===== src/rtl/pp_pkg.sv =====
// Shared frame layout, state encoding and group-count helper for pp_decoder and pp_encoder.
// Supplies fallback values for the TOTAL_UART / TOTAL_GPIO_CTRLS build macros.
`ifndef TOTAL_UART
`define TOTAL_UART 8
`endif
`ifndef TOTAL_GPIO_CTRLS
`define TOTAL_GPIO_CTRLS 8
`endif

package pp_pkg;
  localparam logic [1:0] PP_TYPE_WRITE = 2'b00;
  localparam logic [1:0] PP_TYPE_READ  = 2'b01;
  localparam logic [1:0] PP_TYPE_CTRL  = 2'b10;
  localparam logic [1:0] PP_TYPE_RSVD  = 2'b11;

  localparam int PP_FRAME_W   = 48;
  localparam int PP_TYPE_HI   = 47;
  localparam int PP_TYPE_LO   = 46;
  localparam int PP_ID_HI     = 45;
  localparam int PP_ID_LO     = 40;
  localparam int PP_PAYLOAD_W = 40;

  typedef enum logic [2:0] {
    S_IDLE, S_FETCH, S_LATCH, S_DECODE, S_WR, S_RD, S_CTRL, S_ERR
  } pp_dec_state_e;

  // Peripherals are addressed four to a group.
  function automatic int grp_count(input int n);
    return (n + 3) >> 2;
  endfunction
endpackage


===== src/rtl/pp_dec_timer.sv =====
// Ack-timeout counter for pp_decoder; compiled only when PP_DEC_TIMEOUT_EN is defined.
`ifdef PP_DEC_TIMEOUT_EN
module pp_dec_timer #(
  parameter int TIMEOUT_CYCLES = 1024
) (
  input  logic clk,
  input  logic rst_n,
  input  logic clear,
  input  logic run,
  output logic expired
);
  localparam int CNT_W = $clog2(TIMEOUT_CYCLES + 1);

  logic [CNT_W-1:0] cnt;

  // Fires on the TIMEOUT_CYCLES-th cycle spent running since the last clear.
  assign expired = run && (cnt == CNT_W'(TIMEOUT_CYCLES - 1));

  always_ff @(posedge clk) begin
    if (!rst_n)                cnt <= '0;
    else if (clear)            cnt <= '0;
    else if (run && !expired)  cnt <= cnt + 1'b1;
  end
endmodule
`endif


===== src/rtl/pp_decoder.sv =====
// Host command dispatcher: pops 48-bit frames, issues group writes or encoder reads, drops bad frames.
// Optional ack timeout is enabled by defining PP_DEC_TIMEOUT_EN.
module pp_decoder
  import pp_pkg::*;
#(
  parameter int TOTAL_UART        = `TOTAL_UART,
  parameter int TOTAL_GPIO_CTRLS  = `TOTAL_GPIO_CTRLS,
  parameter int UART_TOTAL_GRP    = grp_count(TOTAL_UART),
  parameter int GPIO_TOTAL_GRP    = grp_count(TOTAL_GPIO_CTRLS),
  parameter int TOTAL_GRP         = UART_TOTAL_GRP + GPIO_TOTAL_GRP,
  parameter int WR_DATA_BUS_WIDTH = 48,
  parameter int TIMEOUT_CYCLES    = 1024
) (
  input  logic                         clk,
  input  logic                         rst_n,
  input  logic                         fifo_empty,
  input  logic [WR_DATA_BUS_WIDTH-1:0] fifo_data,
  output logic                         fifo_rd_en,
  output logic [TOTAL_GRP-1:0]         wr_req,
  output logic [PP_PAYLOAD_W-1:0]      wr_data,
  input  logic [TOTAL_GRP-1:0]         wr_ack,
  output logic                         rd_req,
  output logic [TOTAL_GRP-1:0]         rd_slave_id,
  input  logic                         rd_req_ack,
  output logic                         busy,
  output logic                         err_pulse,
  output logic [7:0]                   err_cnt
);
  pp_dec_state_e                  state;
  logic [WR_DATA_BUS_WIDTH-1:0]   r_frame;
  logic [1:0]                     f_type;
  logic [PP_ID_HI-PP_ID_LO:0]     f_id;
  logic                           id_ok;
  logic                           wr_done;

  assign f_type  = r_frame[PP_TYPE_HI:PP_TYPE_LO];
  assign f_id    = r_frame[PP_ID_HI:PP_ID_LO];
  assign id_ok   = int'(f_id) < TOTAL_GRP;
  // wr_req is one-hot on the addressed group, so masking filters out other groups' acks.
  assign wr_done = |(wr_ack & wr_req);
  assign busy    = (state != S_IDLE);

`ifdef PP_DEC_TIMEOUT_EN
  logic expired;

  pp_dec_timer #(.TIMEOUT_CYCLES(TIMEOUT_CYCLES)) u_timer (
    .clk     (clk),
    .rst_n   (rst_n),
    .clear   (state == S_DECODE),
    .run     (state == S_WR || state == S_RD),
    .expired (expired)
  );
`endif

  always_ff @(posedge clk) begin
    if (!rst_n) begin
      state       <= S_IDLE;
      r_frame     <= '0;
      fifo_rd_en  <= 1'b0;
      wr_req      <= '0;
      wr_data     <= '0;
      rd_req      <= 1'b0;
      rd_slave_id <= '0;
      err_pulse   <= 1'b0;
      err_cnt     <= '0;
    end else begin
      fifo_rd_en <= 1'b0;
      err_pulse  <= 1'b0;
      case (state)
        S_IDLE: if (!fifo_empty) begin
          fifo_rd_en <= 1'b1;
          state      <= S_FETCH;
        end
        S_FETCH: state <= S_LATCH;
        // FIFO read data lands two cycles after the pop.
        S_LATCH: begin
          r_frame <= fifo_data;
          state   <= S_DECODE;
        end
        S_DECODE: begin
          if (f_type == PP_TYPE_RSVD || (f_type != PP_TYPE_CTRL && !id_ok)) begin
            state <= S_ERR;
          end else if (f_type == PP_TYPE_WRITE) begin
            wr_req  <= TOTAL_GRP'(1) << f_id;
            wr_data <= r_frame[PP_PAYLOAD_W-1:0];
            state   <= S_WR;
          end else if (f_type == PP_TYPE_READ) begin
            rd_req      <= 1'b1;
            rd_slave_id <= TOTAL_GRP'(f_id);
            state       <= S_RD;
          end else begin
            state <= S_CTRL;
          end
        end
        S_WR: begin
          if (wr_done) begin
            wr_req <= '0;
            state  <= S_IDLE;
          end
`ifdef PP_DEC_TIMEOUT_EN
          else if (expired) begin
            wr_req <= '0;
            state  <= S_ERR;
          end
`endif
        end
        S_RD: begin
          if (rd_req_ack) begin
            rd_req <= 1'b0;
            state  <= S_IDLE;
          end
`ifdef PP_DEC_TIMEOUT_EN
          else if (expired) begin
            rd_req <= 1'b0;
            state  <= S_ERR;
          end
`endif
        end
        S_CTRL: begin
          if (r_frame[0]) err_cnt <= '0;
          state <= S_IDLE;
        end
        S_ERR: begin
          err_pulse <= 1'b1;
          if (err_cnt != 8'hFF) err_cnt <= err_cnt + 8'd1;
          state <= S_IDLE;
        end
        default: state <= S_IDLE;
      endcase
    end
  end
endmodule

===== config.mk =====
export PLATFORM = asap7
export DESIGN_NAME = pp_decoder
export DESIGN_NICKNAME = d
export VERILOG_FILES = /design/src/rtl/pp_pkg.sv /design/src/rtl/pp_dec_timer.sv /design/src/rtl/pp_decoder.sv
export SDC_FILE = /design/constraint.sdc
export NUM_CORES = 1
export LEC_CHECK = 0
export BUFFER_PORTS_ARGS = -buffer_cell BUFx3_ASAP7_75t_R
export CAP_MARGIN = 10
export CORE_ASPECT_RATIO = 0.75
export CORE_MARGIN = 2.5
export CORE_UTILIZATION = 50
export CORNER = TC
export CTS_BUF_LIST = BUFx8_ASAP7_75t_R
export CTS_CLUSTER_DIAMETER = 10
export CTS_CLUSTER_SIZE = 20
export DETAILED_ROUTE_END_ITERATION = 8
export PLACE_DENSITY_LB_ADDON = 0.08
export SLEW_MARGIN = 20
export SYNTH_ARGS = -nofsm -noshare
export SYNTH_HDL_FRONTEND = slang
export SYNTH_SLANG_ARGS = --single-unit

===== constraint.sdc =====
# times in ps, capacitances in fF
create_clock -name clk -period 250 [get_ports clk]
set_input_delay 50 -clock clk [delete_from_list [all_inputs] [get_ports clk]]
set_output_delay 50 -clock clk [all_outputs]
set_load 5 [all_outputs]

==> summary.md, run 1 <==
| Metric | Value |
|---|---|
| Status | finished with violations |
| Failing checks | setup timing |
| Die area | about 280 sq um |
| P_int | a little over 0.9 mW |
| Flop pwr share | 50.1% |
| Area Overhead vs Synth | 24.0% |
| Vias in the first global route | between 4000 and 5000 |
| Period utilization | 100% |
| Syn Std Cell Area | roughly 67 sq um |
| Crit-path slowest cell | DFFHQNx1 |
| Slew margin rel. | between 70% and 80% |
| Buffers on Ports | about 120 |
| Top FF cell, synth | DFFHQNx1 |
| Ys Warns | 1 |
| WL final | roughly 1400 microns |
| First DRT Iteration DRCs | 180 |
| Nets | 710 |
| Vias | 4722 |
| Commonest cells in the netlist | DFFHQNx1, INVx1, NAND2x1, OA211x2, BUFx2 |
| Lkg Pwr | between 80 and 90 nW |
| Fmax | between 3000 and 4000 MHz |
| Clock Skew | between 3 and 4 ps |
| Chip width | approximately 18 microns |
| Worst EP required | roughly 200 ps |
| Worst slew pin tran | 91.4 ps |
| Total clock sinks | between 100 and 150 |
| Clk pin slew, worst setup/hold paths | roughly 19 ps |
| Hpwl dp | 1080 microns |
| Antenna Nets Post-Route | 0 |
| Die height | between 15 and 20 microns |
| Longest Clk Path Bufs | 2 |
| ANT cells | 0 |
| H-tree lvl count | 3 |
| Critical path type | reg2out |
| Core area | 130 sq um |
| VDD IR max | about 5.2 mV |
| Total CTS buffers | 9 |
| # Max-Cap Violations | 0 |
| Final TNS setup | -1.42 ps |
| Final non-filler cell total | 730 |
| Share of post-route cells with drive strength above 1 | 45.3% |
| Fin. max-slew vios | 0 |
| Total power draw | 1.29 mW |
| Fill cells | ~740 |
| Clock share of power | between 20 and 25% |
| Crit path largest cell delay | around 61 ps |
| Critical Path Start Type | flip-flop |
| Critical Path AT | about 200 ps |
| Synth area leaders | DFFHQNx1, OA211x2, NAND2x1 |
| Sw power | 0.369 mW |
| Synthesis-stage register bit count | 110 |
| # setup viols final | 3 |
| Count of cell types in the netlist | 31 |
| GRT overflow | 0 |
| Part of the power in combinational logic | about a quarter |
| Dpl ws | -4.71 ps |
| Fin. Hold Viols | 0 |
| Power per cell area | about 15000 nW/um^2 |
| Share of flip-flops with an asynchronous set or reset | 0% |
| CTS tree | built |
| GPL Wtd Cong | around 0.53 |
| Initial Util | between 50% and 60% |
| DR DRC count | 0 |
| HP Class | in2reg |
| Pin count of the biggest net entering global routing | 59 |
| PnR worst setup slack | -0.796 ps |
| I/O pins | ~120 |
| Unrepaired setup endpoints after global routing | true |
| Switch share | 28.7% |
| Cells after synthesis | ~520 |
| Syn Nets | between 500 and 600 |
| Gr usage total | slightly above 6% |
| Setup crit end kind | primary output |
| Clock latency on the worst-skew pair | ~56 ps |
| Synth top area share | between 40 and 50% |
| Global-route wire length before repair | approximately 2200 microns |
| Root Driver | BUFx8 |
| Min cycle time layout | 251 ps |
| R2r setup slk | -0.5 ps |
| Critical path, cell by cell | BUFx6f -> AND3x1 -> INVx1 -> BUFx3 |
| # rows | 36 |
| Mean Syn Cell Area | 0.129 sq um |
| DP Cell Count | approximately 700 |
| Drt wl/cell | just under 2 microns |
| Via/cell ratio | roughly 6.5 |
| Crit-path max FO | 4 |
| Top cell type by total area after synthesis | DFFHQNx1 |
| Sequential area share after synthesis | between 40% and 50% |
| Pre-Repair DR Iteration Count | 4 |
-- registers in the layout (all words and copies together), names as in the netlist --
signal and count:
err_cnt 8, rd_req 1, r_frame 48, fifo_rd_en 1, wr_req 4, rd_slave_id 4
wr_data 40, state 3, err_pulse 1
-- cell families (layout without fill, tap and decap cells) --
logic type,Yosys count,after routing,synth area share [%]
and+or+nand+nor,147,147,20.1
DFF,110,110,47.6
AOI/OAI and AO/OA,119,119,20.3
buffers and inverters,147,282,11.9
-- layer usage --
metal	vias up	wire, microns	global-route usage (%)
M1	1961	-	-
M2	2446	549	12.4
M5	0	106	3.11
M6	0	0	0
M7	-	0	0
M3	237	612	10.7
M4	78	177	4.40
-- through the flow --
stage | utilization (%) | hold slack (ps) | cell area, sq um
2_1_floorplan | - | 58.7 | 67.3
3_3_place_gp | 61.3 | 59.8 | 79.5
3_5_place_dp | 61.3 | 60.1 | 79.5
4_1_cts | 63.4 | 12.5 | 82.2
5_1_grt | 64.4 | 12.8 | 83.5
6_report | 64.4 | 14.0 | 83.5
-- final cells by class --
class | count | area (sq um) | area share [%]
clock inverters | 6 | 0.481 | 0.576
repair buffers | 155 | 15.0 | 17.9
clock buffers | 9 | 1.57 | 1.89
well taps | 72 | 2.10 | 2.51
flip-flops and latches | 110 | 32.1 | 38.4
multi-input cells | 266 | 27.4 | 32.8
inverters | 112 | 4.94 | 5.92
-- what timing repair did --
item,in CTS,in global routing
gates cloned,0,2
hold buffers,0,0
setup endpoints to repair,4,51
setup buffers,7,3
gates resized for setup,2,9
pin swaps,1,0
-- final timing paths --
path / from / end / depth (start not counted)
setup / recovery: state[0] / busy / 4
hold / removal: fifo_empty / fifo_rd_en / 3
hold reg to reg: rd_slave_id[2] / rd_slave_id[2] / 2
setup reg to reg: state[0] / wr_req[2] / 7
-- layout by cell type (no fill, tap or decap), types with 2 or more instances in the layout --
| cell type | synthesis | final |
|---|---|---|
| AND2x2 | 12 | 12 |
| AND3x1 | 6 | 6 |
| AND4x1 | 11 | 10 |
| AND4x2 | 1 | 2 |
| AO21x1 | 5 | 5 |
| AO21x2 | 4 | 4 |
| AO22x1 | 3 | 3 |
| BUFx16f | 0 | 2 |
| BUFx3 | 6 | 144 |
| BUFx6f | 4 | 7 |
| BUFx8 | 0 | 9 |
| DFFHQNx1 | 110 | 110 |
| INVx1 | 110 | 110 |
| INVx2 | 2 | 4 |
| NAND2x1 | 94 | 93 |
| NOR2x1 | 7 | 6 |
| OA211x2 | 92 | 92 |
| OA21x2 | 9 | 9 |
| OAI21x1 | 2 | 2 |
| OAI22x1 | 2 | 2 |
| OR3x1 | 4 | 3 |
| OR4x1 | 5 | 5 |
-- critical path, delay by kind of cell (launching register included) --
kind                   cells  cell delay, ps
DFF                        1              61
and+or+nand+nor            1              26
buffers and inverters      3              56
-- power by group through the flow --
stage	Combinational (mW)	Sequential [mW]	Clock, mW
after floorplan	0.236	0.663	0
after global placement	0.299	0.665	0
after detailed placement	0.303	0.665	0
after CTS	0.315	0.644	0.315
after global routing	0.349	0.647	0.331
final	0.332	0.644	0.310
(Power assumes the default switching activity.)
==> inputs of run 2 (changes only) <==
--- a/config.mk
+++ b/config.mk
@@ -9,7 +9,7 @@
 export CAP_MARGIN = 10
 export CORE_ASPECT_RATIO = 0.75
 export CORE_MARGIN = 2.5
-export CORE_UTILIZATION = 50
+export CORE_UTILIZATION = 40
 export CORNER = TC
 export CTS_BUF_LIST = BUFx8_ASAP7_75t_R
 export CTS_CLUSTER_DIAMETER = 10
==> constraint.sdc (replaced) <==
# times in ps, capacitances in fF
create_clock -name clk -period 229 [get_ports clk]
set_input_delay 45.8 -clock clk [delete_from_list [all_inputs] [get_ports clk]]
set_output_delay 45.8 -clock clk [all_outputs]
set_load 5 [all_outputs]
==> summary.md, run 2 (synthesis gave the netlist of run 1 again) <==
| Metric | Value |
|---|---|
| Buffers on Ports | 115 (unchanged) |
| Area Overhead vs Synth | 37.8% |
| Period utilization | 112% |
| Core area | 161 sq um (+24%) |
| Vias in the first global route | 4819 (+9.6%) |
| Drt wl/cell | 2.16 microns (+9.0%) |
| Largest registers | r_frame (48), wr_data (40), err_cnt (8) |
| Power per cell area | 16800 nW/um^2 (+9.1%) |
| Worst hold margin | 7.90 ps (-6.06 ps) |
| # Max-Cap Violations | 0 (unchanged) |
| Failing checks | setup timing |
| Hpwl dp | 1110 microns (+2.8%) |
| Root Driver | BUFx8 |
| # rows | 40 (+11%) |
| Total CTS buffers | 9 (unchanged) |
| Gr usage total | 6.14% (-0.025 points) |
| Clock share of power | 24.3% (+0.2 points) |
| Antenna Nets Post-Route | 0 (unchanged) |
| Fmax | a little under 4000 MHz |
| Vias | 4973 (+5.3%) |
| Clk pin slew, worst setup/hold paths | 20 ps (about the same) |
| Die area | 324 sq um (+17%) |
| Flop pwr share | 45.5% (-4.6 points) |
| Initial Util | 41.8% (-10 points) |
| ANT cells | 0 (unchanged) |
| Worst EP required | 280 ps (+80 ps) |
| Most flop-heavy register | r_frame |
| Fin. max-slew vios | 0 (unchanged) |
| H-tree lvl count | 3 (unchanged) |
| Total power draw | 1.56 mW (+21%) |
| P_int | 1.09 mW (+19%) |
| Nets | 747 (+5.2%) |
| Pin count of the biggest net entering global routing | 45 (-24%) |
| Dpl ws | -17.6 ps (-12.8 ps) |
| GPL Wtd Cong | 0.529 (-0.28%) |
| Switch share | 29.8% (+1.0 points) |
| Sw power | 0.464 mW (+26%) |
| Min cycle time layout | approximately 260 ps |
| HP Class | in2reg |
| Global-route wire length before repair | 2540 microns (+15%) |
| Most common cell after layout, fill and taps aside | BUFx3 |
| Crit-path max FO | 6 (+2) |
| Slew margin rel. | 69.9% (-1.5 points) |
| Status | finished with violations |
| Die height | 16.2 microns (+7.9%) |
| Longest Clk Path Bufs | 2 (unchanged) |
| Critical Path AT | 307 ps (+106 ps) |
| Setup crit end kind | flip-flop |
| Clock latency on the worst-skew pair | 57 ps (about the same) |
| Lkg Pwr | 106 nW (+19%) |
| DR DRC count | 0 (unchanged) |
| Via/cell ratio | 6.41 (-0.93%) |
| PnR worst setup slack | -26.7 ps (-25.9 ps) |
| Most frequent cells in the layout | BUFx3, DFFHQNx1, INVx1 |
| Max FFs per register | 48 (unchanged) |
| Share of post-route cells with drive strength above 1 | 53.9% (+8.6 points) |
| Critical path type | reg2reg |
| Unrepaired setup endpoints after global routing | true |
| CTS tree | built |
| WL final | 1680 microns (+16%) |
| Fin. Hold Viols | 0 (unchanged) |
| VDD IR max | 6.89 mV (+32%) |
| Worst slew pin tran | 96.3 ps (+4.91 ps) |
| Part of the power in combinational logic | 30.3% (+4.5 points) |
| Clock Skew | 4.04 ps (+0.794 ps) |
| Critical Path Start Type | flip-flop |
| First DRT Iteration DRCs | 158 (-12%) |
| GRT overflow | 0 (unchanged) |
| # setup viols final | 105 (+102) |
| Pre-Repair DR Iteration Count | 4 (unchanged) |
| Total clock sinks | 110 (unchanged) |
| Final non-filler cell total | 776 (+6.3%) |
| DP Cell Count | 717 (+2.0%) |
| I/O pins | 116 (unchanged) |
| Chip width | 20.0 microns (+8.6%) |
[run 2: final timing paths]
kind / start / to / slack, ps / depth (start not counted)
worst max-delay path: state[0] / r_frame[40] / -27 / 7
worst min-delay path: fifo_empty / fifo_rd_en / 8 / 3
worst max register to register: state[0] / r_frame[40] / -27 / 7
worst min register to register: rd_slave_id[2] / rd_slave_id[2] / 59 / 2
[run 2: layout make-up]
type | instances | area (sq um)
fill | 833 | 68.2
sequential | 110 | 32.1
multi-input combinational | 267 | 29.8
timing repair buffer | 191 | 20.7
inverter | 112 | 5.06
tap | 80 | 2.33
clock buffer | 10 | 1.75
clock inverter | 6 | 1.05
[run 2: what timing repair did]
item,4_1_cts,5_1_grt
pin swaps,31,19
setup endpoints to repair,107,109
cloned,22,0
setup buffers,21,6
hold buffers,0,0
gates resized for setup,88,38
[run 2: layer usage]
metal | share of wire, % | vias to the layer above | routed length, microns | track usage [%]
M1 | - | 2036 | - | -
M7 | 0 | - | 0 | 0
M3 | 43 | 241 | 712 | 10.9
M2 | 40 | 2621 | 676 | 13.1
M6 | 0 | 0 | 0 | 0
M5 | 6.1 | 0 | 103 | 2.54
M4 | 11 | 75 | 183 | 3.73
[run 2: per-stage QoR]
step | TNS, ps | util (%) | cell area [sq um]
floorplan | -247 | - | 67.6
global placement | -965 | 49.8 | 80.2
detailed placement | -1041 | 49.8 | 80.2
CTS | -1457 | 56.8 | 91.4
global route | -2195 | 57.7 | 92.8
finish | -1506 | 57.7 | 92.8
[run 2: power by group through the flow]
| stage | sequential [mW] | combinational [mW] | clock [mW] |
|---|---|---|---|
| final | 0.709 | 0.472 | 0.378 |
| after global routing | 0.712 | 0.493 | 0.398 |
| after CTS | 0.707 | 0.460 | 0.382 |
| after detailed placement | 0.727 | 0.339 | 0 |
| after global placement | 0.728 | 0.336 | 0 |
| after floorplan | 0.724 | 0.259 | 0 |
[run 2: critical path: stages (launching register included)]
cell and delay, ps:
DFFHQNx1 63, INVx1 16, BUFx3 20, OR3x2 46
BUFx6f 30, BUFx12f 22, BUFx12f 19, OA211x2 30
==> inputs of run 3 (changes only) <==
--- a/config.mk
+++ b/config.mk
@@ -5,9 +5,9 @@
 export SDC_FILE = /design/constraint.sdc
 export NUM_CORES = 1
 export LEC_CHECK = 0
-export BUFFER_PORTS_ARGS = -buffer_cell BUFx3_ASAP7_75t_R
+export BUFFER_PORTS_ARGS = -buffer_cell BUFx2_ASAP7_75t_R
 export CAP_MARGIN = 10
-export CORE_ASPECT_RATIO = 0.75
+export CORE_ASPECT_RATIO = 0.6
 export CORE_MARGIN = 2.5
 export CORE_UTILIZATION = 40
 export CORNER = TC
@@ -16,6 +16,7 @@
 export CTS_CLUSTER_SIZE = 20
 export DETAILED_ROUTE_END_ITERATION = 8
 export PLACE_DENSITY_LB_ADDON = 0.08
+export REMOVE_ABC_BUFFERS = 1
 export SLEW_MARGIN = 20
 export SYNTH_ARGS = -nofsm -noshare
 export SYNTH_HDL_FRONTEND = slang
==> summary.md, run 3 (synthesis gave the netlist of run 1 again) <==
| Metric | Value |
|---|---|
| DR DRC count | 0 (unchanged) |
| Total CTS buffers | 9 (unchanged) |
| Failing checks | setup timing |
| CP delay by family, top | buffers and inverters |
| Clk pin slew, worst setup/hold paths | 20 ps (about the same) |
| Worst Path Buf+Inv | 4 (-1) |
| Fin. Hold Viols | 0 (unchanged) |
| Min cycle time layout | 257 ps (+0.901 ps) |
| # Max-Cap Violations | 0 (unchanged) |
| Crit-path slowest cell | DFFHQNx1 |
| Buffers on Ports | 115 (unchanged) |
| WL final | 1730 microns (+3.1%) |
| CTS tree | built |
| First DRT Iteration DRCs | 164 (+3.8%) |
| VDD IR max | 9.87 mV (+43%) |
| M3 GRT Util | 11.0% (+0.10 points) |
| GRT overflow | 0 (unchanged) |
| Gr usage total | 6.27% (+0.13 points) |
| Chip width | 21.8 microns (+8.9%) |
| Vias in the first global route | 4787 (-0.66%) |
| Unrepaired setup endpoints after global routing | true |
| Fmax | 3900 MHz (-0.35%) |
| Area Overhead vs Synth | 37.4% |
| Fin. max-slew vios | 0 (unchanged) |
| Worst EP required | 183 ps (-97 ps) |
| Pin count of the biggest net entering global routing | 63 (+40%) |
| Period utilization | 112% (+0.39 points) |
| # rows | 36 (-10%) |
| Vias | 5106 (+2.7%) |
| Grt M2 use | 13.9% (+0.75 points) |
| Longest Clk Path Bufs | 2 (unchanged) |
| Crit path largest cell delay | 56 ps (-6 ps) |
| Critical path, cell by cell | BUFx3 -> BUFx6f -> AND3x1 -> INVx1 -> BUFx3 |
| Grt peak-use layer | M2 |
| Fill cells | 867 (+4.1%) |
| Hpwl dp | 1100 microns (-0.70%) |
| Status | finished with violations |
| Via/cell ratio | 6.55 (+2.3%) |
| M3 WL post-DR | 724 microns (+1.7%) |
| H-tree lvl count | 3 (unchanged) |
| # setup viols final | 102 (-2.9%) |
| Fin util | 57.0% (-0.62 points) |
| Die area | 327 sq um (+0.90%) |
| M2 wire length | 702 microns (+3.8%) |
| Critical path type | reg2out |
| Most flop-heavy register | r_frame |
| Critical Path AT | 211 ps (-96 ps) |
| Nets | 758 (+1.5%) |
| Crit-path max FO | 2 (-4) |
| Most frequent cells in the layout | DFFHQNx1, BUFx2, INVx1 |
| Share of post-route cells with drive strength above 1 | 55.0% (+1.1 points) |
| Worst slew pin tran | 93.8 ps (-2.49 ps) |
| Power per cell area | 16600 nW/um^2 (-1.2%) |
| Antenna Nets Post-Route | 0 (unchanged) |
| Critical Path Start Type | flip-flop |
| GRT M4 Usage | 3.71% (-0.024 points) |
| Drt wl/cell | 2.22 microns (+2.7%) |
| Global-route wire length before repair | 2610 microns (+2.6%) |
| M4 wire len | 199 microns (+8.7%) |
| Total clock sinks | 110 (unchanged) |
| Most common cell after layout, fill and taps aside | DFFHQNx1 |
| Setup crit end kind | primary output |
| Lkg Pwr | 105 nW (-0.69%) |
| Post-CTS Hold Buffers | 0 (unchanged) |
| Pre-Repair DR Iteration Count | 4 (unchanged) |
| Root Driver | BUFx8 |
| Core area | 162 sq um (+0.76%) |
| Clock latency on the worst-skew pair | 57 ps (about the same) |
| GPL Wtd Cong | 0.532 (+0.43%) |
| ANT cells | 0 (unchanged) |
| Critical Path Most Common Cell | BUFx3 |
| Total power draw | 1.53 mW (-1.6%) |
| Clock Skew | 4.01 ps (-0.0287 ps) |
| Dpl ws | -18.7 ps (-1.18 ps) |
| Largest registers | r_frame (48), wr_data (40), err_cnt (8) |
| Die height | 15.1 microns (-7.3%) |
| PnR worst setup slack | -27.6 ps (-0.901 ps) |
| Max FFs per register | 48 (unchanged) |
| Slew margin rel. | 70.7% (+0.78 points) |
| I/O pins | 116 (unchanged) |
| Initial Util | 41.5% (-0.32 points) |
| HP Class | in2reg |
-- run 3: cell types whose count changed in the layout (fill, tap and decap cells not counted), moves of 2 or more --
| cell | delta |
|---|---|
| BUFx16f | +2 |
| BUFx3 | -102 |
| NAND2x1 | -5 |
| INVx6 | -2 |
| INVx1 | +3 |
| INVx3 | +2 |
| NAND2x2 | +5 |
| BUFx2 | +107 |
| BUFx6f | +4 |
-- run 3: timing repair --
action / 4_1_cts / 5_1_grt
hold endpoints to repair: 0 / 0
endpoints found under the setup margin: 102 / 113
gates resized for setup: 82 / 40
cloned: 17 / 3
setup buffers: 18 / 10
pin swaps: 45 / 33
-- run 3: where the power goes --
| part | internal [mW] | total [mW] | switching (mW) |
|---|---|---|---|
| Clock | 0.146 | 0.342 | 0.196 |
| Combinational | 0.269 | 0.483 | 0.214 |
| Sequential | 0.664 | 0.709 | 0.0448 |
-- run 3: final cells by class --
class,instances,area (sq um),share of cell area [%]
clock buffers,9,1.57,1.70
clock inverters,7,0.700,0.757
inverters,112,5.04,5.45
multi-input cells,267,30.0,32.4
flip-flops and latches,110,32.1,34.7
well taps,72,2.10,2.27
repair buffers,202,21.0,22.7
-- run 3: through the flow --
stage          setup TNS, ps  hold slack, ps  instance area (sq um)  std cells
2_1_floorplan         -18689            48.4                   64.2        488
3_3_place_gp            -758            60.6                   79.2        716
3_5_place_dp           -1027            59.7                   79.2        716
4_1_cts                -1272            9.87                   89.5        767
5_1_grt                -2300            9.92                   92.5        779
6_report               -1640            10.1                   92.5        779
-- run 3: metal layers --
layer / vias to the layer above / share of wire [%]
M1: 2058 / -
M2: 2683 / 41
M3: 290 / 42
M4: 75 / 12
M5: 0 / 5.8
M6: 0 / 0
M7: - / 0
-- run 3: final timing paths --
kind	slack (ps)	end	depth (start not counted)	from
worst max-delay path	-28	busy	5	state[0]
worst min-delay path	10	fifo_rd_en	3	fifo_empty
worst max register to register	-20	r_frame[16]	7	state[2]
worst min register to register	60	rd_slave_id[2]	2	rd_slave_id[2]
-- run 3: worst min-delay path: stages --
cell    delay [ps]
BUFx2           13
INVx1            8
AND3x1          15
